**config.mk**
```make
export PLATFORM = ihp-sg13g2
export DESIGN_NAME = uart_tx_fifo
export DESIGN_NICKNAME = d
export VERILOG_FILES = /design/src/rtl/uart_pkg.sv /design/src/rtl/sync_fifo.sv /design/src/rtl/uart_tx_fifo.sv
export SDC_FILE = /design/constraint.sdc
export NUM_CORES = 1
export LEC_CHECK = 0
export ABC_AREA = 1
export BUFFER_PORTS_ARGS = -buffer_cell sg13g2_buf_2
export CORE_ASPECT_RATIO = 1.2
export CORE_MARGIN = 20
export CORE_UTILIZATION = 40
export CTS_CLUSTER_DIAMETER = 120
export CTS_CLUSTER_SIZE = 7
export DETAILED_ROUTE_END_ITERATION = 6
export PLACE_DENSITY = 0.64
export SLEW_MARGIN = 20
export SYNTH_ARGS = -nofsm -noshare
export SYNTH_HDL_FRONTEND = slang
export SYNTH_HIERARCHICAL = 1
export SYNTH_SLANG_ARGS = --single-unit
```
**constraint.sdc**
```tcl
create_clock -name CLK -period 2.2 [get_ports CLK]
set_input_delay 0.22 -clock CLK [delete_from_list [all_inputs] [get_ports CLK]]
set_output_delay 0.22 -clock CLK [all_outputs]
set_load 0.02 [all_outputs]
```
**src/rtl/uart_pkg.sv**
```systemverilog
// Shared definitions for the FIFO-fed UART transmitter.
//   tx_state_e : transmitter FSM states
//   tx_sel_e   : Tx_out mux select (start=00, idle/stop=01, data=10, parity=11)
//   PARITY_*   : Parity_type encodings
package uart_pkg;

    typedef enum logic [2:0] {
        ST_IDLE   = 3'd0,
        ST_START  = 3'd1,
        ST_DATA   = 3'd2,
        ST_PARITY = 3'd3,
        ST_STOP   = 3'd4
    } tx_state_e;

    typedef enum logic [1:0] {
        SEL_START  = 2'b00,
        SEL_IDLE   = 2'b01,
        SEL_DATA   = 2'b10,
        SEL_PARITY = 2'b11
    } tx_sel_e;

    localparam logic PARITY_ODD  = 1'b1;
    localparam logic PARITY_EVEN = 1'b0;

endpackage

```
**src/rtl/sync_fifo.sv**
```systemverilog
// Single-clock FIFO with first-word fall-through read data.
//   clk, rst_n : clock, async active-low reset
//   push/wdata : write strobe and word (caller gates with ready)
//   pop        : read strobe (caller gates with !empty_c)
//   rdata_c    : head word, combinational
//   empty_c    : FIFO empty, combinational
//   ready      : registered not-full, derived from the next count
//   count      : stored words; extra bit separates full from empty
module sync_fifo #(
    parameter int unsigned DATA_WIDTH = 8,
    parameter int unsigned FIFO_DEPTH = 4
) (
    input  logic                          clk,
    input  logic                          rst_n,
    input  logic                          push,
    input  logic [DATA_WIDTH-1:0]         wdata,
    input  logic                          pop,
    output logic [DATA_WIDTH-1:0]         rdata_c,
    output logic                          empty_c,
    output logic                          ready,
    output logic [$clog2(FIFO_DEPTH):0]   count
);

    localparam int unsigned PTR_W = $clog2(FIFO_DEPTH);
    localparam int unsigned CNT_W = PTR_W + 1;

    logic [DATA_WIDTH-1:0] mem [FIFO_DEPTH];
    logic [PTR_W-1:0]      wr_ptr;
    logic [PTR_W-1:0]      rd_ptr;
    logic [CNT_W-1:0]      count_n;

    assign count_n = count + CNT_W'(push) - CNT_W'(pop);
    assign empty_c = (count == '0);
    assign rdata_c = mem[rd_ptr];

    // Storage array needs no reset; validity is tracked by count.
    always_ff @(posedge clk) begin
        if (push) begin
            mem[wr_ptr] <= wdata;
        end
    end

    // Pointers wrap naturally because the depth is a power of two.
    always_ff @(posedge clk or negedge rst_n) begin
        if (!rst_n) begin
            wr_ptr <= '0;
            rd_ptr <= '0;
            count  <= '0;
            ready  <= 1'b1;
        end else begin
            if (push) begin
                wr_ptr <= wr_ptr + PTR_W'(1);
            end
            if (pop) begin
                rd_ptr <= rd_ptr + PTR_W'(1);
            end
            count <= count_n;
            ready <= (count_n != CNT_W'(FIFO_DEPTH));
        end
    end

endmodule

```
**src/rtl/uart_tx_fifo.sv**
```systemverilog
// FIFO-fed UART transmitter: programmable width, prescaler, parity, 1/2 stop bits.
//   CLK, Reset       : clock, async active-low reset
//   Data_valid/Data  : upstream word, accepted when Data_ready is high
//   Data_ready       : registered FIFO not-full
//   Parity_EN        : append parity bit; Parity_type 1=odd, 0=even
//   Stop2_EN         : two stop bits when set
//   Prescale         : CLK cycles per bit (0 acts as 1)
//   Tx_out           : registered serial line, idle high
//   Busy             : registered, frame in progress or FIFO non-empty
//   Fifo_count       : words currently stored
module uart_tx_fifo
    import uart_pkg::*;
#(
    parameter int unsigned DATA_WIDTH = 8,
    parameter int unsigned FIFO_DEPTH = 4,
    parameter int unsigned PRESCALE_W = 6
) (
    input  logic                          CLK,
    input  logic                          Reset,
    input  logic                          Data_valid,
    input  logic [DATA_WIDTH-1:0]         Data,
    output logic                          Data_ready,
    input  logic                          Parity_EN,
    input  logic                          Parity_type,
    input  logic                          Stop2_EN,
    input  logic [PRESCALE_W-1:0]         Prescale,
    output logic                          Tx_out,
    output logic                          Busy,
    output logic [$clog2(FIFO_DEPTH):0]   Fifo_count
);

    localparam int unsigned IDX_W = $clog2(DATA_WIDTH);

    tx_state_e               state, state_n;
    logic [PRESCALE_W-1:0]   tick_cnt, tick_n;
    logic [IDX_W-1:0]        bit_idx, idx_n;
    logic [DATA_WIDTH-1:0]   shreg, shreg_n;
    logic                    par_bit, par_bit_n;
    logic                    par_en_q, par_en_n;
    logic                    stop2_q, stop2_n;
    logic [PRESCALE_W-1:0]   pres_q, pres_n;

    logic                    push_c;
    logic                    pop_c;
    logic                    load_c;
    logic                    bit_end_c;
    logic                    empty_c;
    logic [DATA_WIDTH-1:0]   head_c;
    logic [PRESCALE_W-1:0]   pres_eff_c;
    tx_sel_e                 sel_c;

    assign push_c     = Data_valid && Data_ready;
    assign pop_c      = load_c;
    assign bit_end_c  = (tick_cnt == '0);
    assign pres_eff_c = (Prescale == '0) ? PRESCALE_W'(1) : Prescale;

    sync_fifo #(
        .DATA_WIDTH (DATA_WIDTH),
        .FIFO_DEPTH (FIFO_DEPTH)
    ) u_fifo (
        .clk     (CLK),
        .rst_n   (Reset),
        .push    (push_c),
        .wdata   (Data),
        .pop     (pop_c),
        .rdata_c (head_c),
        .empty_c (empty_c),
        .ready   (Data_ready),
        .count   (Fifo_count)
    );

    // Next-state, bit timing, shift register and mux select.
    always_comb begin
        state_n   = state;
        tick_n    = tick_cnt;
        idx_n     = bit_idx;
        shreg_n   = shreg;
        par_bit_n = par_bit;
        par_en_n  = par_en_q;
        stop2_n   = stop2_q;
        pres_n    = pres_q;
        load_c    = 1'b0;
        sel_c     = SEL_IDLE;

        case (state)
            ST_IDLE: begin
                sel_c  = SEL_IDLE;
                load_c = !empty_c;
            end
            ST_START: begin
                sel_c = SEL_START;
                if (bit_end_c) begin
                    tick_n  = pres_q - PRESCALE_W'(1);
                    idx_n   = '0;
                    state_n = ST_DATA;
                end else begin
                    tick_n = tick_cnt - PRESCALE_W'(1);
                end
            end
            ST_DATA: begin
                sel_c = SEL_DATA;
                if (bit_end_c) begin
                    tick_n  = pres_q - PRESCALE_W'(1);
                    shreg_n = shreg >> 1;
                    if (bit_idx == IDX_W'(DATA_WIDTH - 1)) begin
                        idx_n   = '0;
                        state_n = par_en_q ? ST_PARITY : ST_STOP;
                    end else begin
                        idx_n = bit_idx + IDX_W'(1);
                    end
                end else begin
                    tick_n = tick_cnt - PRESCALE_W'(1);
                end
            end
            ST_PARITY: begin
                sel_c = SEL_PARITY;
                if (bit_end_c) begin
                    tick_n  = pres_q - PRESCALE_W'(1);
                    idx_n   = '0;
                    state_n = ST_STOP;
                end else begin
                    tick_n = tick_cnt - PRESCALE_W'(1);
                end
            end
            ST_STOP: begin
                sel_c = SEL_IDLE;
                if (bit_end_c) begin
                    // bit_idx counts stop bits already completed
                    if (stop2_q && (bit_idx == '0)) begin
                        tick_n = pres_q - PRESCALE_W'(1);
                        idx_n  = IDX_W'(1);
                    end else if (!empty_c) begin
                        load_c = 1'b1;
                    end else begin
                        state_n = ST_IDLE;
                    end
                end else begin
                    tick_n = tick_cnt - PRESCALE_W'(1);
                end
            end
            default: begin
                state_n = ST_IDLE;
            end
        endcase

        // Pop the head word and freeze the frame configuration.
        if (load_c) begin
            shreg_n   = head_c;
            par_bit_n = (Parity_type == PARITY_ODD) ? ~(^head_c) : (^head_c);
            par_en_n  = Parity_EN;
            stop2_n   = Stop2_EN;
            pres_n    = pres_eff_c;
            tick_n    = pres_eff_c - PRESCALE_W'(1);
            idx_n     = '0;
            state_n   = ST_START;
        end
    end

    // State, frame registers and registered line/busy outputs.
    always_ff @(posedge CLK or negedge Reset) begin
        if (!Reset) begin
            state    <= ST_IDLE;
            tick_cnt <= '0;
            bit_idx  <= '0;
            shreg    <= '0;
            par_bit  <= 1'b0;
            par_en_q <= 1'b0;
            stop2_q  <= 1'b0;
            pres_q   <= PRESCALE_W'(1);
            Tx_out   <= 1'b1;
            Busy     <= 1'b0;
        end else begin
            state    <= state_n;
            tick_cnt <= tick_n;
            bit_idx  <= idx_n;
            shreg    <= shreg_n;
            par_bit  <= par_bit_n;
            par_en_q <= par_en_n;
            stop2_q  <= stop2_n;
            pres_q   <= pres_n;
            Busy     <= (state != ST_IDLE) || (Fifo_count != '0);
            case (sel_c)
                SEL_START:  Tx_out <= 1'b0;
                SEL_DATA:   Tx_out <= shreg[0];
                SEL_PARITY: Tx_out <= par_bit;
                default:    Tx_out <= 1'b1;
            endcase
        end
    end

endmodule

```
==> results.md <==
- Status: finished, violations left
- Failing checks: max-fanout violations
- Final Util: 47.0%
- TritonCTS Buffers: 17
- RSZ-0062 raised after global routing: no
- Yosys cell types: 31
- Post-DP HPWL: 8.08 mm
- Leakage: 550 nW
- CP endpoint kind: flop
- Grt ovf: 0
- Die Y: 179 um
- CP Class: flop to flop
- Period minus WS final: 1.65 ns
- Slew headroom: 87.8%
- Commonest non-fill, non-tap cell in the layout: nand2_1
- Fraction of layout cells with a size suffix above 1: 12.8%
- 1st-pass router iterations: 4
- Vias post-DR: 2896
- Critical Path Start Type: flop
- Initial antenna violation count: 0
- Layout Cells excl Fill: 507
- Clock Tree Buf Depth: 2
- Initial Util: 41.1%
- Syn. warnings: 4
- Clk slew on worst S/H paths: 0.03 ns
- Fin area: 7410 um^2
- Measured slew at the worst slew-check pin: 0.307 ns
- First-pass GRT wire length: 17.4 mm
- Hold-fix buffers, CTS: 0
- Placed cells: 481
- Num ports: 26
- Worst path required time: 2.41 ns
- N_diodes: 0
- Root buf cell: buf_4
- WL final: 10.5 mm
- Yosys reg bits: 71
- Fin. max-slew vios: 0
- TritonCTS clock tree: done
- Setup_tns: 0 ns
- Post-Syn Instances: 416
- Share of Yosys cell area claimed by the top area cell type: 53.7%
- Synthesis-to-finish area growth: 14.3%
- Die area: 28000 um^2
- Post-CTS Setup Repair Bufs: 0
- Max-fanout violation count: 1
- Largest net degree at the start of global routing: 17
- Tcrit/Tclk final: 75.2%
- Port-buffer cells: 25
- Syn avg cell area: 15.6 um^2
- Post-route DRC: 0
- Worst-Skew Late Latency: 0.33 ns
- Final hold viol count: 0
- Endpoints failing setup: 0
- TritonCTS Sinks: 71
- Clk_skew: 0.00325 ns
- Worst-path fanout max: 8
- Crit path DAT: 1.87 ns
- Mapped Area: 6480 um^2
- Ranking of synthesized cells by area: dfrbpq_1, nand2_1, o21ai_1
- Vias in the first global route: 2944
- Avg WL per Cell: 20.7 um
- Area leader, netlist: dfrbpq_1
- Tot GR Track Use: 5.45%
- Antenna Nets Post-Route: 0
- Worst VDD drop: 14.3 mV
- Hold Path Class: input port to async pin
- Core ar.: 15700 um^2
- CTS H-tree lvls: 4
- Starting DRT DRC Count: 94
- Layout net count: 520
- Tapcell Cnt: 0
- Die W: 156 um
- Gpl congestion: 0.473
- Post-DR vias/cell: 5.71
- Row count: 36
- Part of the Yosys area used for sequential elements: 53.7%
- Total power: 0.00564 W
- Fmax: 605 MHz
- Cts repair resizes: 0
- Max Cap Viol: 0
- Dpl cell area: 6970 um^2
- Most frequent cells in the layout: nand2_1, dfrbpq_1, inv_1, o21ai_1, a21oi_1
- Pwr/cell area: 761 nW/um^2
==> state kept, by name (all words and copies together), names as in the netlist <==
| signal | cells |
|---|---|
| shreg | 8 |
| state | 3 |
| Busy | 1 |
| u_fifo/rd_ptr | 2 |
| u_fifo/wr_ptr | 2 |
| u_fifo/count | 3 |
| tick_cnt | 6 |
| par_en_q | 1 |
| bit_idx | 3 |
| u_fifo/ready | 1 |
| u_fifo/mem | 32 |
| Tx_out | 1 |
| stop2_q | 1 |
| par_bit | 1 |
| pres_q | 6 |
==> final timing paths <==
path                                   from  cells after the start                to  slack (ns)
setup / recovery            u_fifo/count[1]                     12       tick_cnt[5]        0.55
hold / removal                        Reset                      1        bit_idx[1]        0.08
setup reg to reg            u_fifo/count[1]                     12       tick_cnt[5]        0.55
hold reg to reg            u_fifo/mem[3][2]                      2  u_fifo/mem[3][2]        0.29
max in group asynchronous             Reset                      3         pres_q[3]        1.56
min in group CLK                   Stop2_EN                      2           stop2_q        0.09
==> logic make-up after synthesis <==
logic type / count (synthesis) / share of synthesized area [%]
multiplexers: 2 / 0.560
buffers and inverters: 63 / 6.36
flip-flops: 71 / 53.7
AND/OR/NAND/NOR: 153 / 19.3
AO/OA/AOI/OAI: 109 / 16.2
other: 1 / 0.112
XOR/XNOR: 17 / 3.81
==> stage by stage <==
stage | setup WS [ns] | hold slack (ns)
2_1_floorplan | 0.935 | 0.247
3_3_place_gp | 0.635 | 0.279
5_1_grt | 0.326 | 0.0580
3_5_place_dp | 0.575 | 0.283
4_1_cts | 0.563 | 0.0696
6_report | 0.546 | 0.0820
==> routing by layer <==
layer	track usage, %	wire length (um)
Metal3	7.96	4310
Metal5	0	0
Metal4	0	216
Metal2	14.7	5960
==> synthesized netlist by cell type, drive strengths merged <==
cell type,n
a21o,6
a21oi,41
a221oi,1
a22oi,11
and2,1
buf,16
dfrbpq,71
inv,47
mux2,2
nand2,86
nand2b,3
nand3,15
nand3b,1
nand4,2
nor2,31
nor2b,9
nor3,3
o21ai,50
or2,1
or4,1
tiehi,1
xnor2,11
xor2,6
==> worst max-delay path: stages, from the launching register on <==
cell and delay, ns:
dfrbpq_1 0.23, nor3_1 0.20, inv_1 0.16, nand2_2 0.07
buf_1 0.15, buf_1 0.20, nor2_1 0.08, nor2_1 0.10
inv_1 0.07, nor2_2 0.09, nand3_1 0.09, nand3_1 0.05
nand2_1 0.05
==> final cells by class <==
type | instances | area [um^2]
clock buffers | 17 | 392
clock inverters | 9 | 49.0
fillers | 977 | 8340
inverters | 47 | 267
multi-input cells | 281 | 2580
flip-flops and latches | 71 | 3480
tie cells | 32 | 232
repair buffers | 50 | 408
==> where the power goes <==
group          internal [W]  switching, W
clock network      0.000559      0.000354
logic              0.000769       0.00108
registers           0.00262      0.000254
No activity file was read; power rests on OpenSTA's default activity.
